This design was run with a modified .lib file in place of the original IHP SG13G2 PDK's. Gate delays, capacitances and power were changed (see the excerpt below), so these are not the results of the original IHP SG13G2. The PDK's .lef, .gds and wire RC files are unchanged.

`config.mk`:
```
export PLATFORM = ihp-sg13g2
export DESIGN_NAME = gcd_unit_flat
export DESIGN_NICKNAME = d
export VERILOG_FILES = /design/src/rtl/gcd_pkg.sv /design/src/rtl/gcd_unit_if.sv /design/src/rtl/gcd_unit_dpath.sv /design/src/rtl/gcd_unit.sv /design/src/flat_wrapper.sv
export SDC_FILE = /design/constraint.sdc
export NUM_CORES = 1
export LEC_CHECK = 0
export ABC_AREA = 0
export ABC_CLOCK_PERIOD_IN_PS = 3100
export BUFFER_PORTS_ARGS = -buffer_cell sg13g2_buf_2
export CELL_PAD_IN_SITES_DETAIL_PLACEMENT = 1
export CELL_PAD_IN_SITES_GLOBAL_PLACEMENT = 2
export CORE_MARGIN = 18
export CORE_UTILIZATION = 36
export DETAILED_ROUTE_END_ITERATION = 16
export LIB_FILES = /design/modified/sg13g2_stdcell_typ_1p20V_25C.lib
export PLACE_DENSITY_LB_ADDON = 0.1
export REMOVE_ABC_BUFFERS = 1
export SYNTH_ARGS = -nofsm -noshare
export SYNTH_HDL_FRONTEND = slang
export SYNTH_SLANG_ARGS = --single-unit
```
`constraint.sdc`:
```
create_clock -name clk -period 3.1 [get_ports clk]
set_input_delay 0.465 -clock clk [delete_from_list [all_inputs] [get_ports clk]]
set_output_delay 0.465 -clock clk [all_outputs]
set_load 0.01 [all_outputs]
```
`src/rtl/gcd_pkg.sv`:
```
// Shared width and FSM state encoding for the GCD accelerator tile.
package gcd_pkg;

    localparam int GCD_W = 16;

    typedef enum logic [1:0] {
        IDLE = 2'd0,
        CALC = 2'd1,
        DONE = 2'd2
    } gcd_state_t;

endpackage

```
`src/rtl/gcd_unit_if.sv`:
```
// Request/response val-rdy channel pair between a producer/consumer and the GCD unit.
interface gcd_unit_if
    import gcd_pkg::*;
#(
    parameter int W = GCD_W
) ();

    logic [2*W-1:0] req_msg;
    logic           req_val;
    logic           req_rdy;
    logic [W-1:0]   resp_msg;
    logic           resp_val;
    logic           resp_rdy;

    modport master (
        output req_msg, req_val, resp_rdy,
        input  req_rdy, resp_msg, resp_val
    );

    modport slave (
        input  req_msg, req_val, resp_rdy,
        output req_rdy, resp_msg, resp_val
    );

endinterface

```
`src/rtl/gcd_unit_dpath.sv`:
```
// GCD datapath: a/b operand registers, less-than compare, zero detect and subtractor.
module gcd_unit_dpath
    import gcd_pkg::*;
#(
    parameter int W = GCD_W
) (
    input  logic           clk,
    input  logic           reset,
    input  logic           i_load,
    input  logic           i_swap,
    input  logic           i_sub,
    input  logic [2*W-1:0] i_msg,
    output logic           o_a_lt_b,
    output logic           o_b_zero,
    output logic [W-1:0]   o_a
);

    logic [W-1:0] r_a;
    logic [W-1:0] r_b;
    logic [W-1:0] w_diff;

    assign w_diff   = r_a - r_b;
    assign o_a_lt_b = (r_a < r_b);
    assign o_b_zero = (r_b == '0);
    assign o_a      = r_a;

    always_ff @(posedge clk or posedge reset) begin
        if (reset) begin
            r_a <= '0;
            r_b <= '0;
        end else if (i_load) begin
            r_a <= i_msg[2*W-1:W];
            r_b <= i_msg[W-1:0];
        end else if (i_swap) begin
            // NOTE: non-blocking assignments read the old values, so this is a true swap.
            r_a <= r_b;
            r_b <= r_a;
        end else if (i_sub) begin
            r_a <= w_diff;
        end
    end

endmodule

```
`src/rtl/gcd_unit.sv`:
```
// GCD unit top: FSM and val/rdy handshake around the subtract/swap datapath.
// Optional GCD_PERF_CNT_EN adds a saturating busy_cycles counter of CALC cycles.
module gcd_unit
    import gcd_pkg::*;
#(
    parameter int W = GCD_W
) (
    input  logic         clk,
    input  logic         reset,
    gcd_unit_if.slave    bus
`ifdef GCD_PERF_CNT_EN
    ,
    output logic [W-1:0] busy_cycles
`endif
);

    gcd_state_t   r_state;
    gcd_state_t   w_next;
    logic         w_load;
    logic         w_calc;
    logic         w_swap;
    logic         w_sub;
    logic         w_a_lt_b;
    logic         w_b_zero;
    logic [W-1:0] w_a;

    assign w_load = (r_state == IDLE) && bus.req_val;
    assign w_calc = (r_state == CALC);
    assign w_swap = w_calc && w_a_lt_b;
    assign w_sub  = w_calc && !w_a_lt_b && !w_b_zero;

    always_comb begin
        // NOTE: default assignment first so no path leaves w_next unassigned (no latch).
        w_next = r_state;
        case (r_state)
            IDLE:    if (bus.req_val) w_next = CALC;
            CALC:    if (!w_a_lt_b && w_b_zero) w_next = DONE;
            DONE:    if (bus.resp_rdy) w_next = IDLE;
            default: w_next = IDLE;
        endcase
    end

    always_ff @(posedge clk or posedge reset) begin
        if (reset) r_state <= IDLE;
        else       r_state <= w_next;
    end

    gcd_unit_dpath #(.W(W)) u_dpath (
        .clk      (clk),
        .reset    (reset),
        .i_load   (w_load),
        .i_swap   (w_swap),
        .i_sub    (w_sub),
        .i_msg    (bus.req_msg),
        .o_a_lt_b (w_a_lt_b),
        .o_b_zero (w_b_zero),
        .o_a      (w_a)
    );

    // Outputs decode registered state only; no input-to-output combinational path.
    assign bus.req_rdy  = (r_state == IDLE);
    assign bus.resp_val = (r_state == DONE);
    assign bus.resp_msg = w_a;

`ifdef GCD_PERF_CNT_EN
    logic [W-1:0] r_busy;

    always_ff @(posedge clk or posedge reset) begin
        if (reset)                        r_busy <= '0;
        else if (w_load)                  r_busy <= '0;
        else if (w_calc && r_busy != '1)  r_busy <= r_busy + W'(1);
    end

    assign busy_cycles = r_busy;
`endif

endmodule

```
`src/flat_wrapper.sv`:
```
// flat-port wrapper written by rule: the top's interface ports become plain ports
module gcd_unit_flat import gcd_pkg::*;
#(
    parameter int W = GCD_W
)
  (clk, reset, bus_req_msg, bus_req_val, bus_resp_rdy, bus_req_rdy, bus_resp_msg, bus_resp_val);
  gcd_unit_if #(.W(W)) bus_i ();
  input  logic clk;
  input  logic reset;
  input wire logic [$bits(bus_i.req_msg)-1:0] bus_req_msg;
  input wire logic [$bits(bus_i.req_val)-1:0] bus_req_val;
  input wire logic [$bits(bus_i.resp_rdy)-1:0] bus_resp_rdy;
  output wire logic [$bits(bus_i.req_rdy)-1:0] bus_req_rdy;
  output wire logic [$bits(bus_i.resp_msg)-1:0] bus_resp_msg;
  output wire logic [$bits(bus_i.resp_val)-1:0] bus_resp_val;
  assign bus_i.req_msg = bus_req_msg;
  assign bus_i.req_val = bus_req_val;
  assign bus_i.resp_rdy = bus_resp_rdy;
  assign bus_req_rdy = bus_i.req_rdy;
  assign bus_resp_msg = bus_i.resp_msg;
  assign bus_resp_val = bus_i.resp_val;
  gcd_unit #(.W(W)) u_core (.clk(clk), .reset(reset), .bus(bus_i));
endmodule
```
`ihp-sg13g2_excerpts/config.mk`:
```
# Some lines of ihp-sg13g2/config.mk
# The design's config.mk overrides what is set with ?=.
export DONT_USE_CELLS += \
sg13g2_lgcp_1 \
sg13g2_sighold \
sg13g2_slgcp_1 \
sg13g2_dfrbp_2
export MIN_ROUTING_LAYER    ?= Metal2
export MAX_ROUTING_LAYER    ?= Metal5
```
`ihp-sg13g2_excerpts/tech.lef`:
```
# Some lines of ihp-sg13g2/lef/sg13g2_tech.lef
LAYER Metal1
  TYPE ROUTING ;
  DIRECTION HORIZONTAL ;
  PITCH 0.42 ;
  WIDTH 0.16 ;
END Metal1
LAYER Metal2
  TYPE ROUTING ;
  DIRECTION VERTICAL ;
  PITCH 0.48 ;
  WIDTH 0.20 ;
END Metal2
LAYER Metal3
  TYPE ROUTING ;
  DIRECTION HORIZONTAL ;
  PITCH 0.42 ;
  WIDTH 0.20 ;
END Metal3
LAYER Metal4
  TYPE ROUTING ;
  DIRECTION VERTICAL ;
  PITCH 0.48 ;
  WIDTH 0.20 ;
END Metal4
LAYER Metal5
  TYPE ROUTING ;
  DIRECTION HORIZONTAL ;
  PITCH 0.42 ;
  WIDTH 0.20 ;
END Metal5
# Some lines of ihp-sg13g2/lef/sg13g2_stdcell.lef
SITE CoreSite
  CLASS CORE ;
  SIZE 0.48 BY 3.78 ;
END CoreSite
```
`ihp-sg13g2_excerpts/setRC.tcl`:
```
# Some lines of ihp-sg13g2/setRC.tcl
# Resistance in kohm and capacitance in pF, per um of wire. Final timing uses extracted values instead.
set_layer_rc -layer Metal2 -resistance 2.53519E-03 -capacitance 1.69121E-04
set_layer_rc -layer Metal3 -resistance 1.54329E-03 -capacitance 1.82832E-04
set_layer_rc -layer Metal4 -resistance 6.31424E-04 -capacitance 1.66454E-04
set_layer_rc -layer Metal5 -resistance 6.84051E-04 -capacitance 8.57431E-05
set_wire_rc -signal -resistance 2.07259E-03 -capacitance 1.73072E-04
set_wire_rc -clock -resistance 2.48603E-03 -capacitance 1.44812E-04
```
`ihp-sg13g2_excerpts/modified/cells.lib`:
```
/* modified .lib (not the original values) */
/* Excerpt of the modified library that the flow read. It holds, for a selection of cell families,
   the type with the most instances after synthesis of the first run. It also covers part of the
   worst setup path after layout of the first run. Delay tables are given for some arcs of that
   path, cut to the rows and columns near its slews and loads. Of an arc's conditions, only those
   that set its delay on the path are kept. The other tables are samples, cut to their first index
   points. Other cells, attributes and tables are omitted. */
/* /design/modified/sg13g2_stdcell_typ_1p20V_25C.lib (modified) */
library (sg13g2_stdcell_typ_1p20V_25C) {
  delay_model : table_lookup;
  capacitive_load_unit (1,pf);
  leakage_power_unit : "1pW";
  time_unit : "1ns";
  voltage_unit : "1V";
  nom_voltage : 1.2;
  power_lut_template (POWER_7x7ds1) {
    variable_1 : input_transition_time;
    variable_2 : total_output_net_capacitance;
  }
  lu_table_template (TIMING_DELAY_7x7ds1) {
    variable_1 : input_net_transition;
    variable_2 : total_output_net_capacitance;
  }
  power_lut_template (passive_POWER_7x1ds1) {
    variable_1 : input_transition_time;
  }
  cell (sg13g2_a21o_1) {
    area : 12.7008;
    pin (X) {
      direction : "output";
      function : "((A1*A2)+B1)";
      timing () {
        related_pin : "A2";
        timing_sense : positive_unate;
        timing_type : combinational;
        when : "!B1";
        cell_rise (TIMING_DELAY_7x7ds1) {
          index_1 ("0.0966, 0.174");
          index_2 ("0.001, 0.0234");
          values ( \
            "0.108478, 0.173808", \
            "0.130797, 0.197135" \
          );
        }
      }
    }
    pin (A1) {
      direction : "input";
      capacitance : 0.00250017;
    }
    pin (A2) {
      direction : "input";
      capacitance : 0.00258275;
    }
    pin (B1) {
      direction : "input";
      capacitance : 0.0024211;
    }
  }
  cell (sg13g2_a21oi_1) {
    area : 9.072;
    cell_leakage_power : 76.6996;
    pin (Y) {
      direction : "output";
      function : "!((A1*A2)+B1)";
    }
    pin (A1) {
      direction : "input";
      capacitance : 0.00277281;
    }
    pin (A2) {
      direction : "input";
      capacitance : 0.00280553;
    }
    pin (B1) {
      direction : "input";
      capacitance : 0.00264803;
    }
  }
  cell (sg13g2_and2_1) {
    area : 9.072;
    cell_leakage_power : 166.508;
    pin (X) {
      direction : "output";
      function : "(A*B)";
    }
    pin (A) {
      direction : "input";
      capacitance : 0.00300022;
    }
    pin (B) {
      direction : "input";
      capacitance : 0.00299262;
    }
  }
  cell (sg13g2_and4_2) {
    area : 16.3296;
    pin (X) {
      direction : "output";
      function : "(A*B*C*D)";
      timing () {
        related_pin : "B";
        timing_sense : positive_unate;
        timing_type : combinational;
        cell_rise (TIMING_DELAY_7x7ds1) {
          index_1 ("0.0966, 0.174, 0.3294");
          index_2 ("0.001, 0.0468");
          values ( \
            "0.250279, 0.383537", \
            "0.285496, 0.420264", \
            "0.342643, 0.481589" \
          );
        }
      }
    }
    pin (A) {
      direction : "input";
      capacitance : 0.00280093;
    }
    pin (B) {
      direction : "input";
      capacitance : 0.00294124;
    }
    pin (C) {
      direction : "input";
      capacitance : 0.00293866;
    }
    pin (D) {
      direction : "input";
      capacitance : 0.00294658;
    }
  }
  cell (sg13g2_buf_1) {
    area : 7.2576;
    cell_leakage_power : 99.2853;
    pin (X) {
      direction : "output";
      function : "A";
      timing () {
        related_pin : "A";
        timing_sense : positive_unate;
        timing_type : combinational;
        cell_rise (TIMING_DELAY_7x7ds1) {
          index_1 ("0.0186, 0.0966");
          index_2 ("0.001, 0.0234, 0.039");
          values ( \
            "0.0606351, 0.140684, 0.193847", \
            "0.101229, 0.182058, 0.235307" \
          );
        }
      }
    }
    pin (A) {
      direction : "input";
      capacitance : 0.00226339;
    }
  }
  cell (sg13g2_dfrbpq_1) {
    area : 48.9888;
    cell_leakage_power : 617.724;
    pin (Q) {
      direction : "output";
      function : "IQ";
      timing () {
        related_pin : "CLK";
        timing_sense : non_unate;
        timing_type : rising_edge;
        cell_fall (TIMING_DELAY_7x7ds1) {
          index_1 ("0.0186, 0.0966");
          index_2 ("0.001, 0.0234, 0.039");
          values ( \
            "0.219085, 0.296948, 0.346098", \
            "0.272489, 0.350531, 0.399876" \
          );
        }
      }
    }
    pin (CLK) {
      direction : "input";
      capacitance : 0.00376676;
      internal_power () {
        rise_power (passive_POWER_7x1ds1) {
          index_1 ("0.0186, 0.0966");
          values ( \
            "0.0118201, 0.0114067" \
          );
        }
      }
    }
    pin (D) {
      direction : "input";
      capacitance : 0.00193068;
    }
    pin (RESET_B) {
      direction : "input";
      capacitance : 0.00691786;
    }
    ff (IQ,IQN) {
      clear : "RESET_B'";
      clocked_on : "CLK";
      next_state : "D";
    }
  }
  cell (sg13g2_inv_1) {
    area : 5.4432;
    cell_leakage_power : 55.4428;
    pin (Y) {
      direction : "output";
      function : "!(A)";
      timing () {
        related_pin : "A";
        timing_sense : negative_unate;
        timing_type : combinational;
        cell_rise (TIMING_DELAY_7x7ds1) {
          index_1 ("0.0186, 0.0966");
          index_2 ("0.001, 0.0234");
          values ( \
            "0.0329035, 0.135835", \
            "0.0637334, 0.203806" \
          );
        }
      }
    }
    pin (A) {
      direction : "input";
      capacitance : 0.00358431;
    }
  }
  cell (sg13g2_mux2_1) {
    area : 18.144;
    cell_leakage_power : 248.802;
    pin (X) {
      direction : "output";
      function : "(!S*A0)+(S*A1)";
      timing () {
        related_pin : "A0";
        timing_sense : positive_unate;
        timing_type : combinational;
        cell_rise (TIMING_DELAY_7x7ds1) {
          index_1 ("0.0186, 0.0966");
          index_2 ("0.001, 0.0234, 0.039");
          values ( \
            "0.0832059, 0.157582, 0.204333", \
            "0.120608, 0.195335, 0.242187" \
          );
        }
      }
    }
    pin (A0) {
      direction : "input";
      capacitance : 0.00375374;
    }
    pin (A1) {
      direction : "input";
      capacitance : 0.00389422;
    }
    pin (S) {
      direction : "input";
      capacitance : 0.00681792;
    }
  }
  cell (sg13g2_nand2_1) {
    area : 7.2576;
    cell_leakage_power : 73.9335;
    pin (Y) {
      direction : "output";
      function : "!(A*B)";
    }
    pin (A) {
      direction : "input";
      capacitance : 0.00256848;
    }
    pin (B) {
      direction : "input";
      capacitance : 0.00265053;
    }
  }
  cell (sg13g2_nand2_2) {
    area : 10.8864;
    pin (Y) {
      direction : "output";
      function : "!(A*B)";
      timing () {
        related_pin : "B";
        timing_sense : negative_unate;
        timing_type : combinational;
        cell_fall (TIMING_DELAY_7x7ds1) {
          index_1 ("0.174, 0.3294");
          index_2 ("0.001, 0.0468, 0.078");
          values ( \
            "0.115284, 0.328776, 0.443288", \
            "0.142523, 0.413207, 0.541465" \
          );
        }
      }
    }
    pin (A) {
      direction : "input";
      capacitance : 0.00497654;
    }
    pin (B) {
      direction : "input";
      capacitance : 0.00508469;
    }
  }
  cell (sg13g2_nor2_1) {
    area : 7.2576;
    cell_leakage_power : 53.9003;
    pin (Y) {
      direction : "output";
      function : "!(A+B)";
      timing () {
        related_pin : "A";
        timing_sense : negative_unate;
        timing_type : combinational;
        cell_rise (TIMING_DELAY_7x7ds1) {
          index_1 ("0.0186, 0.0966");
          index_2 ("0.001, 0.0234, 0.039");
          values ( \
            "0.050757, 0.20923, 0.317862", \
            "0.0793888, 0.246888, 0.355886" \
          );
        }
      }
      internal_power () {
        related_pin : "B";
        rise_power (POWER_7x7ds1) {
          index_1 ("0.0186, 0.0966");
          index_2 ("0.001, 0.0234, 0.039");
          values ( \
            "0.0025335, 0.00300736, 0.0030102", \
            "0.00243888, 0.00272008, 0.00276036" \
          );
        }
      }
    }
    pin (A) {
      direction : "input";
      capacitance : 0.00279743;
    }
    pin (B) {
      direction : "input";
      capacitance : 0.00268554;
    }
  }
  cell (sg13g2_o21ai_1) {
    area : 9.072;
    cell_leakage_power : 127.906;
    pin (Y) {
      direction : "output";
      function : "!((A1+A2)*B1)";
      timing () {
        related_pin : "A1";
        timing_sense : negative_unate;
        timing_type : combinational;
        cell_rise (TIMING_DELAY_7x7ds1) {
          index_1 ("0.0186, 0.0966");
          index_2 ("0.001, 0.0234");
          values ( \
            "0.103604, 0.346622", \
            "0.14779, 0.39685" \
          );
        }
      }
      internal_power () {
        related_pin : "B1";
        rise_power (POWER_7x7ds1) {
          index_1 ("0.0186, 0.0966");
          index_2 ("0.001, 0.0234, 0.039");
          values ( \
            "0.00193328, 0.00251954, 0.00251084", \
            "0.0017582, 0.0022501, 0.00229459" \
          );
        }
      }
    }
    pin (A1) {
      direction : "input";
      capacitance : 0.00397843;
    }
    pin (A2) {
      direction : "input";
      capacitance : 0.00394191;
    }
    pin (B1) {
      direction : "input";
      capacitance : 0.00378736;
    }
  }
  cell (sg13g2_or4_1) {
    area : 14.5152;
    cell_leakage_power : 94.3228;
    pin (X) {
      direction : "output";
      function : "(A+B+C+D)";
      timing () {
        related_pin : "B";
        timing_sense : positive_unate;
        timing_type : combinational;
        cell_rise (TIMING_DELAY_7x7ds1) {
          index_1 ("0.0186, 0.0966");
          index_2 ("0.001, 0.0234, 0.039");
          values ( \
            "0.0674373, 0.136386, 0.180765", \
            "0.109205, 0.178512, 0.222842" \
          );
        }
      }
    }
    pin (A) {
      direction : "input";
      capacitance : 0.00305366;
    }
    pin (B) {
      direction : "input";
      capacitance : 0.00294664;
    }
    pin (C) {
      direction : "input";
      capacitance : 0.00290798;
    }
    pin (D) {
      direction : "input";
      capacitance : 0.0028111;
    }
  }
  cell (sg13g2_xnor2_1) {
    area : 14.5152;
    cell_leakage_power : 144.128;
    pin (Y) {
      direction : "output";
      function : "!(A^B)";
      timing () {
        related_pin : "A";
        timing_sense : non_unate;
        timing_type : combinational;
        cell_rise (TIMING_DELAY_7x7ds1) {
          index_1 ("0.0186, 0.0966, 0.174");
          index_2 ("0.001, 0.0234, 0.039");
          values ( \
            "0.0728908, 0.249796, 0.370305", \
            "0.109797, 0.292901, 0.413898", \
            "0.132723, 0.330132, 0.452174" \
          );
        }
      }
    }
    pin (A) {
      direction : "input";
      capacitance : 0.00607153;
    }
    pin (B) {
      direction : "input";
      capacitance : 0.00549537;
    }
  }
}
```
# results with the modified .lib
The excerpt's cells in the synthesized netlist of the first run --
Instances and area:
- o21ai_1 | count 46, total area 417.3 µm²
- dfrbpq_1 | count 34, total area 1665.6 µm²
- nor2_1 | count 32, total area 232.2 µm²
- inv_1 | count 25, total area 136.1 µm²
- nand2_1 | count 23, total area 166.9 µm²
- a21oi_1 | count 21, total area 190.5 µm²
- xnor2_1 | count 13, total area 188.7 µm²
- mux2_1 | count 9, total area 163.3 µm²
- a21o_1 | count 6, total area 76.2 µm²
- buf_1 | count 6, total area 43.5 µm²
- and2_1 | count 4, total area 36.3 µm²
- or4_1 | count 3, total area 43.5 µm²
- nand2_2 | count 2, total area 21.8 µm²
- and4_2 | count 1, total area 16.3 µm²
- other types (26) | count 137, total area 1499.9 µm²
- total | count 362, total area 4898.2 µm²

Worst setup path after layout of the first run, arc by arc --
Loads are pin plus wire capacitance. Wire resistance can move a delay away from a plain table lookup.
Launch: kind reg2reg, launch clock arrival 0.2946 ns
Arc by arc:
- dfrbpq_1 | timing arc CLK -> Q, edges rise -> fall, input wire delay 0.0000 ns, input slew 0.0568 ns, fanout 7, load 0.0299 pF, arc delay 0.3434 ns, arrival at the output 0.6380 ns
- nand2b_2 | timing arc A_N -> Y, edges fall -> fall, input wire delay 0.0003 ns, input slew 0.1378 ns, fanout 3, load 0.0109 pF, arc delay 0.2590 ns, arrival at the output 0.8972 ns
- a21o_1 | timing arc A2 -> X, edges fall -> fall, input wire delay 0.0001 ns, input slew 0.0946 ns, fanout 2, load 0.0079 pF, arc delay 0.1390 ns, arrival at the output 1.0363 ns
- o21ai_1 | timing arc A1 -> Y, edges fall -> rise, input wire delay 0.0001 ns, input slew 0.0376 ns, fanout 2, load 0.0103 pF, arc delay 0.2161 ns, arrival at the output 1.2525 ns
- nand2_2 | timing arc B -> Y, edges rise -> fall, input wire delay 0.0001 ns, input slew 0.2123 ns, fanout 2, load 0.0126 pF, arc delay 0.1796 ns, arrival at the output 1.4321 ns
- a221oi_1 | timing arc B2 -> Y, edges fall -> rise, input wire delay 0.0001 ns, input slew 0.1115 ns, fanout 3, load 0.0135 pF, arc delay 0.2331 ns, arrival at the output 1.6653 ns
- and4_2 | timing arc B -> X, edges rise -> rise, input wire delay 0.0001 ns, input slew 0.2113 ns, fanout 3, load 0.0163 pF, arc delay 0.3444 ns, arrival at the output 2.0098 ns
- or4_1 | timing arc B -> X, edges rise -> rise, input wire delay 0.0003 ns, input slew 0.0925 ns, fanout 2, load 0.0100 pF, arc delay 0.1348 ns, arrival at the output 2.1448 ns
- buf_1 | timing arc A -> X, edges rise -> rise, input wire delay 0.0001 ns, input slew 0.0591 ns, fanout 5, load 0.0348 pF, arc delay 0.2008 ns, arrival at the output 2.3457 ns
- nand3_1 | timing arc A -> Y, edges rise -> fall, input wire delay 0.0001 ns, input slew 0.1799 ns, fanout 2, load 0.0088 pF, arc delay 0.2366 ns, arrival at the output 2.5824 ns
- o21ai_1 | timing arc A2 -> Y, edges fall -> rise, input wire delay 0.0000 ns, input slew 0.1953 ns, fanout 1, load 0.0042 pF, arc delay 0.2148 ns, arrival at the output 2.7972 ns
- a21o_1 | timing arc A2 -> X, edges rise -> rise, input wire delay 0.0000 ns, input slew 0.1618 ns, fanout 1, load 0.0040 pF, arc delay 0.1363 ns, arrival at the output 2.9335 ns
- a21oi_1 | timing arc A2 -> Y, edges rise -> fall, input wire delay 0.0000 ns, input slew 0.0324 ns, fanout 1, load 0.0059 pF, arc delay 0.0641 ns, arrival at the output 2.9977 ns
End of the path: arrival time 2.9978 ns, data required time 3.2177 ns, slack 0.2200 ns

# results with the modified .lib
==> summary.txt, run 1 <==
Die
  • Die Span X: 152.7 um
  • Initial Util: 0.3719
  • Area of the core: 13170 um2
  • Site Rows: 30
  • Height of the die: 152.7 um
  • Total Die Area: 23300 um2
  • Tap cells: 0
  • IO Count: 54

Routing
  • DR pass1 iterations: 4
  • WL Metal2: 6.695 mm
  • Remaining DRCs: 0
  • Post-DR wirelength/cell: 28.74 um
  • WL Metal3: 6.473 mm
  • Routed wl Metal4: 279 um
  • Vias per std cell: 6.346
  • Via count: 2970
  • Final WL: 13.45 mm
  • Final ANT Viol Nets: 0
  • DRT iter0 DRCs: 108

Critical path
  • Critical Path Sink Type: flip-flop
  • Startpoint types: flip-flop
  • Critical Path RT: 3.22 ns
  • Largest stage delay, worst path: 0.34 ns
  • Crit Path Max Fanout: 7
  • Cell family with most CP delay: simple AND/OR/NAND/NOR gates
  • Worst r2r src: u_core.u_dpath.r_b[2]$_DFFE_PP0P_
  • CP Data Arrival Time: 3.00 ns
  • Worst R2R Setup Slack: 0.22 ns
  • R2r worst-path depth: 12
  • R2R Path End: u_core.u_dpath.o_a[14]$_DFFE_PP0P_
  • Critical Path, Cell by Cell: nand2b_2, a21o_1, o21ai_1, nand2_2, a221oi_1, and4_2, or4_1, buf_1, nand3_1, o21ai_1, a21o_1, a21oi_1
  • Critical path's slowest cell: dfrbpq_1
  • CP bufs+invs: 1
  • Kind of critical path: reg2reg

Placement
  • Placed wire-length estimate: 10.88 mm
  • Final RePlAce weighted congestion: 0.4968
  • Port buffer count: 53
  • DP Area: 5561 um2

Synthesis
  • Top-area cell type share of the netlist area: 0.3400
  • Seq/Total Area, Yosys: 0.3400
  • Top post-synthesis cells by area: dfrbpq_1 34%, o21ai_1 8.5%, nor2_1 4.7%
  • Synth area leader: dfrbpq_1
  • Post-synth cell types: 40
  • Ys flop type: dfrbpq_1
  • Synth Instances: 362
  • Avg Inst Size Synth: 13.53 um2
  • Yosys warns: 1
  • Flops & latches, synth: 34
  • Netlist Area Pre-Place: 4899 um2

Global routing
  • Maximum number of pins on one net before global-route repair: 9
  • First-pass GRT wire length: 21.49 mm
  • Gr usage total: 0.08163
  • Initial antenna violation count: 0
  • Global route total overflow: 0
  • Vias in the first global route: 3145

STA
  • Fin Hold WS: 0.3750 ns
  • Final Hold Violating Endpoints: 0
  • Tightest Pin Transition: 0.4575 ns
  • Max Clk Rate: 0.3472 GHz
  • Final Cycle Share: 0.9290
  • Final setup fails: 0
  • Period minus WS final: 2.880 ns
  • Max-fanout violation count: 0
  • Skew final: 0.01583 ns
  • Slew margin rel.: 0.8175
  • Fin. max-slew vios: 0

Clocking
  • Clock buffer count from CTS: 9
  • Worst-Skew Late Latency: 0.31 ns
  • Clk slew on worst S/H paths: 0.06 ns
  • CTS Hold Bufs: 0
  • Clk sinks: 34
  • Clk buf depth: 2
  • # H-tree levels: 3
  • CTS tree: built
  • CTS root buffer: buf_4

Layout
  • Area grow syn2layout: 20.00%
  • Commonest non-fill, non-tap cell in the layout: buf_2
  • Share of cells above drive strength 1: 0.2051
  • Final Core Density: 0.4463
  • Filler Cells Inserted: 981
  • Nets: 500
  • Most frequent cells in the layout: 60 x buf_2, 46 x o21ai_1, 41 x buf_1
  • Design Area, Final: 5879 um2
  • Antenna Cells: 0

Outcome
  • Outcome: finished, final reports clean

Run
  • Max-cap violations: 0

Worst hold path
  • Hold Crit Class: in2reg
  • WHS Endpoint: u_core.u_dpath.o_a[0]$_DFFE_PP0P_
  • Worst hold stages: 2
  • Hold wc startpoint: bus_req_msg[16]
[worst max path at each step]
stage,slack (ns),cells past startpoint,to,startpoint
after global routing,-0.02,12,u_core.u_dpath.o_a[14]$_DFFE_PP0P_,u_core.u_dpath.r_b[2]$_DFFE_PP0P_
after detailed placement,-0.02,11,u_core.u_dpath.o_a[14]$_DFFE_PP0P_,u_core.u_dpath.o_a[1]$_DFFE_PP0P_
final,0.22,12,u_core.u_dpath.o_a[14]$_DFFE_PP0P_,u_core.u_dpath.r_b[2]$_DFFE_PP0P_
after global placement,0.06,11,u_core.u_dpath.o_a[14]$_DFFE_PP0P_,u_core.u_dpath.o_a[1]$_DFFE_PP0P_
after CTS,0.11,12,u_core.u_dpath.o_a[7]$_DFFE_PP0P_,u_core.u_dpath.o_a[1]$_DFFE_PP0P_
after floorplan,0.30,11,u_core.u_dpath.o_a[5]$_DFFE_PP0P_,u_core.u_dpath.o_a[4]$_DFFE_PP0P_
[cells by family after synthesis]
family | share of synthesized area
AND/OR/NAND/NOR | 0.3019
buffers and inverters | 0.06149
AO/OA/AOI/OAI | 0.2158
XOR/XNOR | 0.04741
flip-flops | 0.3400
multiplexers | 0.03334
[cells in the mapped netlist, types with 2 or more instances]
master	n
o21ai_1	46
dfrbpq_1	34
nor2_1	32
inv_1	25
nand2_1	23
a21oi_1	21
nand3_1	20
a22oi_1	17
nand2b_1	17
nor2b_1	13
nor3_1	13
xnor2_1	13
a221oi_1	12
mux2_1	9
nand4_1	9
a21o_1	6
buf_1	6
nor4_1	5
and2_1	4
and3_1	3
buf_2	3
nor2_2	3
or4_1	3
xor2_1	3
buf_8	2
inv_2	2
nand2_2	2
nand3b_1	2
nor4_2	2
or2_1	2
[through the flow]
step                setup WS, ns  TNS [ns]  std cells
finish                    0.2200         0        468
global route            -0.01636  -0.01636        468
CTS                       0.1084         0        460
detailed placement      -0.02485  -0.02485        443
global placement         0.06139         0        443
floorplan                 0.2964         0        350
[repair_timing]
| action | 4_1_cts | 5_1_grt |
|---|---|---|
| endpoints found under the setup margin | 2 | 16 |
| pin swaps | 1 | 4 |
| cloned | 0 | 0 |
| setup buffers | 2 | 8 |
| gates resized for setup | 0 | 2 |
[area by class of cell]
cell class	instances	area (um2)	share of cell area
Inverter	28	168.7	0.02870
Clock buffer	15	217.7	0.03704
Multi-Input combinational cell	288	2947	0.5012
Timing Repair Buffer	103	880.0	0.1497
Sequential cell	34	1666	0.2833
[sequential cells by signal, indices dropped and copies added, names as in the netlist]
register / flops
u_core.r_state: 2
u_core.u_dpath.o_a: 16
u_core.u_dpath.r_b: 16
[metal layers]
layer   vias to the layer above  part of all wire  global-route usage
Metal5                        -                 0                   0
Metal4                        0             0.021                   0
Metal3                       46              0.48              0.1351
Metal2                     1391              0.50              0.1988
Metal1                     1533                 -                   -
Power of run 1 is left out: the tool's default activity adds up to more than one toggle a clock period on the data nets, which glitch-free logic cannot reach.
==> run 2: changes to the inputs <==
Settings changed: CORE_UTILIZATION 36 to 35.
# results with the modified .lib
==> summary.txt, run 2 (synthesized netlist as in run 1, its figures left out) <==
Placement
  • Placed wire-length estimate: 10.91 mm
  • Port buffer count: 53
  • Setup WS pre-CTS: 0.07752 ns
  • Final RePlAce weighted congestion: 0.4830

Clocking
  • Clk buf depth: 2
  • Clk slew on worst S/H paths: 0.06 ns
  • CTS root buffer: buf_4
  • Worst-Skew Late Latency: 0.30 ns
  • # H-tree levels: 3
  • CTS Hold Bufs: 0
  • Clock buffer count from CTS: 9
  • Clk sinks: 34
  • CTS tree: built

STA
  • Max Clk Rate: 0.3510 GHz
  • Worst setup margin: 0.2512 ns
  • Setup_tns: 0 ns
  • Period minus WS final: 2.849 ns
  • Final setup fails: 0
  • Skew final: 0.008402 ns
  • Final Cycle Share: 0.9190
  • Tightest Pin Transition: 0.4666 ns
  • Final Hold Violating Endpoints: 0
  • Slew margin rel.: 0.8139
  • Max-fanout violation count: 0
  • Fin. max-slew vios: 0
  • Fin Hold WS: 0.3719 ns

Die
  • Initial Util: 0.3555
  • Site Rows: 31
  • IO Count: 54
  • Tap cells: 0
  • Area of the core: 13780 um2
  • Height of the die: 154.3 um
  • Die Span X: 154.3 um
  • Total Die Area: 23810 um2

Routing
  • DR pass1 iterations: 4
  • DRT iter0 DRCs: 156
  • Post-DR wirelength/cell: 29.32 um
  • Vias per std cell: 6.342
  • Final WL: 13.63 mm
  • Final ANT Viol Nets: 0
  • Remaining DRCs: 0
  • Via count: 2949

Critical path
  • R2r worst-path depth: 11
  • Critical Path, Cell by Cell: nand2b_1, nand3_1, and2_1, and3_1, a221oi_1, and4_2, nor4_2, nor2_2, nand2_1, buf_2, o21ai_1
  • Worst r2r src: u_core.u_dpath.o_a[5]$_DFFE_PP0P_
  • Critical Path RT: 3.19 ns
  • Largest stage delay, worst path: 0.34 ns
  • R2R Path End: u_core.u_dpath.r_b[6]$_DFFE_PP0P_
  • Critical Path Start: u_core.u_dpath.o_a[5]$_DFFE_PP0P_
  • CP Data Arrival Time: 2.93 ns
  • Worst R2R Setup Slack: 0.25 ns
  • Kind of critical path: reg2reg
  • Critical path's slowest cell: and4_2
  • CP bufs+invs: 1
  • Critical Path Sink Type: flip-flop
  • Cell family with most CP delay: simple AND/OR/NAND/NOR gates
  • Startpoint types: flip-flop
  • Crit Path Max Fanout: 6

Layout
  • Nets: 497
  • Share of cells above drive strength 1: 0.1978
  • Final Core Density: 0.4229
  • Commonest non-fill, non-tap cell in the layout: buf_2
  • Area grow syn2layout: 18.96%
  • Antenna Cells: 0
  • Most frequent cells in the layout: 59 x buf_2, 46 x o21ai_1, 41 x buf_1

Worst hold path
  • Hold Crit Class: in2reg
  • Hold wc startpoint: bus_req_msg[16]
  • Worst hold stages: 2
  • WHS Endpoint: u_core.u_dpath.o_a[0]$_DFFE_PP0P_

Global routing
  • GR Util Metal3: 0.1404
  • Gr busiest metal: Metal2
  • Metal4 Use GR: 0
  • Initial antenna violation count: 0
  • First-pass GRT wire length: 21.34 mm
  • Global route total overflow: 0
  • Gr usage total: 0.07954
  • Vias in the first global route: 3192
  • Maximum number of pins on one net before global-route repair: 9
  • Metal2 Resource Use GR: 0.1822

Run
  • Max-cap violations: 0

Outcome
  • Outcome: finished, final reports clean
## run 2: what timing repair did
item,in CTS,in global routing
setup buffers,0,10
gates resized for setup,0,3
setup endpoints to repair,0,27
## run 2: worst reg2reg max path: cells and delay by family, from the launching register on
kind / cells / stage delay [ns]
AND/OR/NAND/NOR: 8 / 1.67
AO/OA/AOI/OAI: 2 / 0.38
buffers and inverters: 1 / 0.27
flip-flops: 1 / 0.33
## run 2: final cells by class
type | count | area, um2
fillers | 1054 | 7953
multi-input cells | 288 | 2943
flip-flops and latches | 34 | 1666
repair buffers | 100 | 832.8
clock buffers | 15 | 217.7
inverters | 28 | 168.7
## run 2: layer usage
layer	wire length, um	vias to the layer above
Metal2	6656	1397
Metal1	-	1523
Metal5	0	-
Metal3	6839	29
Metal4	136	0
## run 2: how the worst max path moves through the flow
stage	cells past startpoint	slack [ns]	to
after global routing	12	-0.04	u_core.u_dpath.o_a[13]$_DFFE_PP0P_
after global placement	12	0.22	u_core.u_dpath.o_a[6]$_DFFE_PP0P_
final	11	0.25	u_core.u_dpath.r_b[6]$_DFFE_PP0P_
after detailed placement	11	0.08	u_core.u_dpath.o_a[5]$_DFFE_PP0P_
after floorplan	11	0.30	u_core.u_dpath.o_a[5]$_DFFE_PP0P_
after CTS	12	0.09	u_core.u_dpath.o_a[13]$_DFFE_PP0P_
## run 2: per-stage QoR
stage / cell area (um2) / instances
final: 5828 / 465
after floorplan: 4766 / 350
after detailed placement: 5521 / 440
after global placement: 5521 / 440
after global routing: 5828 / 465
after CTS: 5739 / 455
Power of run 2 is left out for the same reason.
==> run 3: changes to the inputs <==
Settings changed: ABC_AREA 0 to 1, CELL_PAD_IN_SITES_DETAIL_PLACEMENT 1 to 0, CELL_PAD_IN_SITES_GLOBAL_PLACEMENT 2 to 1.
# results with the modified .lib
==> summary.txt, run 3 <==
Layout
  • Most frequent cells in the layout: 62 x buf_2, 60 x inv_1, 39 x a21oi_1
  • Nets: 435
  • Share of cells above drive strength 1: 0.2208
  • Sequential cell area: 1666 um2
  • Filler Cells Inserted: 767
  • Commonest non-fill, non-tap cell in the layout: buf_2
  • Area grow syn2layout: 18.42%
  • Multi-input logic area: 2097 um2
  • Antenna Cells: 0

Synthesis
  • Netlist Area Pre-Place: 4226 um2
  • Synth Instances: 322
  • Ys flop type: dfrbpq_1
  • Avg Inst Size Synth: 13.12 um2
  • Commonest cells post-synth: 60 x inv_1, 39 x a21oi_1, 36 x nor2_1, 34 x dfrbpq_1, 28 x a22oi_1
  • Flops & latches, synth: 34
  • Synth area leader: dfrbpq_1
  • Post-synth cell types: 26
  • Top-area cell type share of the netlist area: 0.3943
  • Yosys warns: 1
  • Top post-synthesis cells by area: dfrbpq_1 39%, a21oi_1 8.4%, inv_1 7.7%
  • Most common cell in the netlist: inv_1
  • Seq/Total Area, Yosys: 0.3943

STA
  • Final Hold Violating Endpoints: 0
  • Slew margin rel.: 0.8439
  • Period minus WS final: 2.756 ns
  • Final setup fails: 0
  • Fin. max-slew vios: 0
  • Final Cycle Share: 0.8892
  • Skew final: 0.01338 ns
  • Max-fanout violation count: 0
  • RSZ-0062 raised after global routing: false
  • Setup_tns: 0 ns
  • Tightest Pin Transition: 0.3915 ns
  • Max Clk Rate: 0.3628 GHz

Die
  • Total Die Area: 21280 um2
  • Die Span X: 145.9 um
  • Initial Util: 0.3648
  • Area of the core: 11580 um2
  • Height of the die: 145.9 um
  • Tap cells: 0
  • IO Count: 54
  • Site Rows: 28

Routing
  • Vias per std cell: 5.732
  • Post-DR wirelength/cell: 24.22 um
  • Remaining DRCs: 0
  • DRT iter0 DRCs: 129
  • Final ANT Viol Nets: 0
  • Via count: 2310
  • Final WL: 9.760 mm
  • DR pass1 iterations: 4

Global routing
  • Gr busiest metal: Metal2
  • Vias in the first global route: 2494
  • GR Util Metal3: 0.1125
  • Global route total overflow: 0
  • Metal4 Use GR: 0
  • Initial antenna violation count: 0
  • Maximum number of pins on one net before global-route repair: 9
  • First-pass GRT wire length: 15.84 mm
  • Metal2 Resource Use GR: 0.1568
  • Gr usage total: 0.06605

Critical path
  • Kind of critical path: reg2reg
  • Critical Path Sink Type: flip-flop
  • Worst r2r src: u_core.u_dpath.o_a[0]$_DFFE_PP0P_
  • Startpoint types: flip-flop
  • Critical Path RT: 3.23 ns
  • Crit Path Max Fanout: 7
  • Worst R2R Setup Slack: 0.34 ns
  • Setup crit end: u_core.u_dpath.o_a[5]$_DFFE_PP0P_
  • Critical Path Start: u_core.u_dpath.o_a[0]$_DFFE_PP0P_
  • R2R Path End: u_core.u_dpath.o_a[5]$_DFFE_PP0P_
  • R2r worst-path depth: 23
  • CP Data Arrival Time: 2.89 ns

Worst hold path
  • Hold wc startpoint: bus_req_msg[5]
  • Hold Crit Class: in2reg

Clocking
  • CTS Hold Bufs: 0
  • CTS root buffer: buf_4
  • # H-tree levels: 3
  • Clk sinks: 34
  • Clock buffer count from CTS: 9
  • Clk slew on worst S/H paths: 0.07 ns
  • Worst-Skew Late Latency: 0.30 ns
  • CTS tree: built
  • Clk buf depth: 2

Placement
  • Placed wire-length estimate: 7.735 mm
  • Final RePlAce weighted congestion: 0.4892
  • Port buffer count: 53

Run
  • Max-cap violations: 0

Outcome
  • Outcome: finished, final reports clean
[run 3: changes by cell type after synthesis, sizes merged, moves of 11 or more]
cell	previous run	this run
nor3	14	0
a21oi	22	43
o21ai	46	22
inv	28	62
nand3	20	5
nand2b	18	3
a22oi	17	28
[run 3: kinds of logic after synthesis]
family,share of synthesized area
simple gates,0.1726
xor+xnor,0.07559
flops,0.3943
buf+inv,0.1095
compound gates,0.2480
[run 3: worst max-delay path: stages, from the launching register on]
cell and delay (ns):
dfrbpq_1 0.33, inv_2 0.09, nand2_1 0.11, a21oi_1 0.10, nor2b_1 0.08, or2_2 0.11
a21oi_2 0.07, or2_1 0.12, a21oi_2 0.07, a21oi_1 0.07, nor2b_2 0.08, a21oi_1 0.08
nor2b_2 0.09, a21oi_1 0.08, nor2b_2 0.10, a21oi_2 0.08, or2_1 0.12, a21oi_2 0.06
nor2b_2 0.09, nor2_2 0.18, buf_1 0.24, a22oi_1 0.08, a22oi_1 0.08, inv_1 0.06
[run 3: how the worst min path moves through the flow]
| stage | cells after the start | end |
|---|---|---|
| 2_1_floorplan | 2 | u_core.u_dpath.r_b[11]$_DFFE_PP0P_ |
| 3_3_place_gp | 2 | u_core.u_dpath.r_b[1]$_DFFE_PP0P_ |
| 3_5_place_dp | 2 | u_core.u_dpath.r_b[11]$_DFFE_PP0P_ |
| 4_1_cts | 3 | u_core.u_dpath.r_b[5]$_DFFE_PP0P_ |
| 5_1_grt | 3 | u_core.u_dpath.r_b[5]$_DFFE_PP0P_ |
| 6_report | 3 | u_core.u_dpath.r_b[5]$_DFFE_PP0P_ |
[run 3: cell type report]
type,instances,share of cell area
multi-input combinational,214,0.4191
inverter,62,0.06889
timing repair buffer,78,0.1356
clock buffer,15,0.04351
sequential,34,0.3328
[run 3: metrics by stage]
step / hold slack (ns) / utilization / instance area (um2) / setup slack, ns / std cells
3_3_place_gp: 0.4570 / 0.4117 / 4768 / 0.3397 / 387
2_1_floorplan: 0.4408 / - / 4108 / 0.1948 / 310
6_report: 0.3770 / 0.4320 / 5004 / 0.3436 / 403
4_1_cts: 0.3604 / 0.4305 / 4986 / 0.2109 / 402
3_5_place_dp: 0.4704 / 0.4117 / 4768 / 0.2534 / 387
5_1_grt: 0.3655 / 0.4320 / 5004 / 0.001214 / 403
[run 3: timing repair]
action	CTS	global route
setup endpoints to repair	0	17
gates resized for setup	0	6
setup buffers	0	1
[run 3: routing by layer]
metal / vias to the layer above / part of all wire / routed length, um
Metal1: 1250 / - / -
Metal2: 1044 / 0.52 / 5101
Metal3: 16 / 0.47 / 4553
Metal4: 0 / 0.011 / 106
Metal5: - / 0 / 0
Power of run 3 is left out for the same reason.
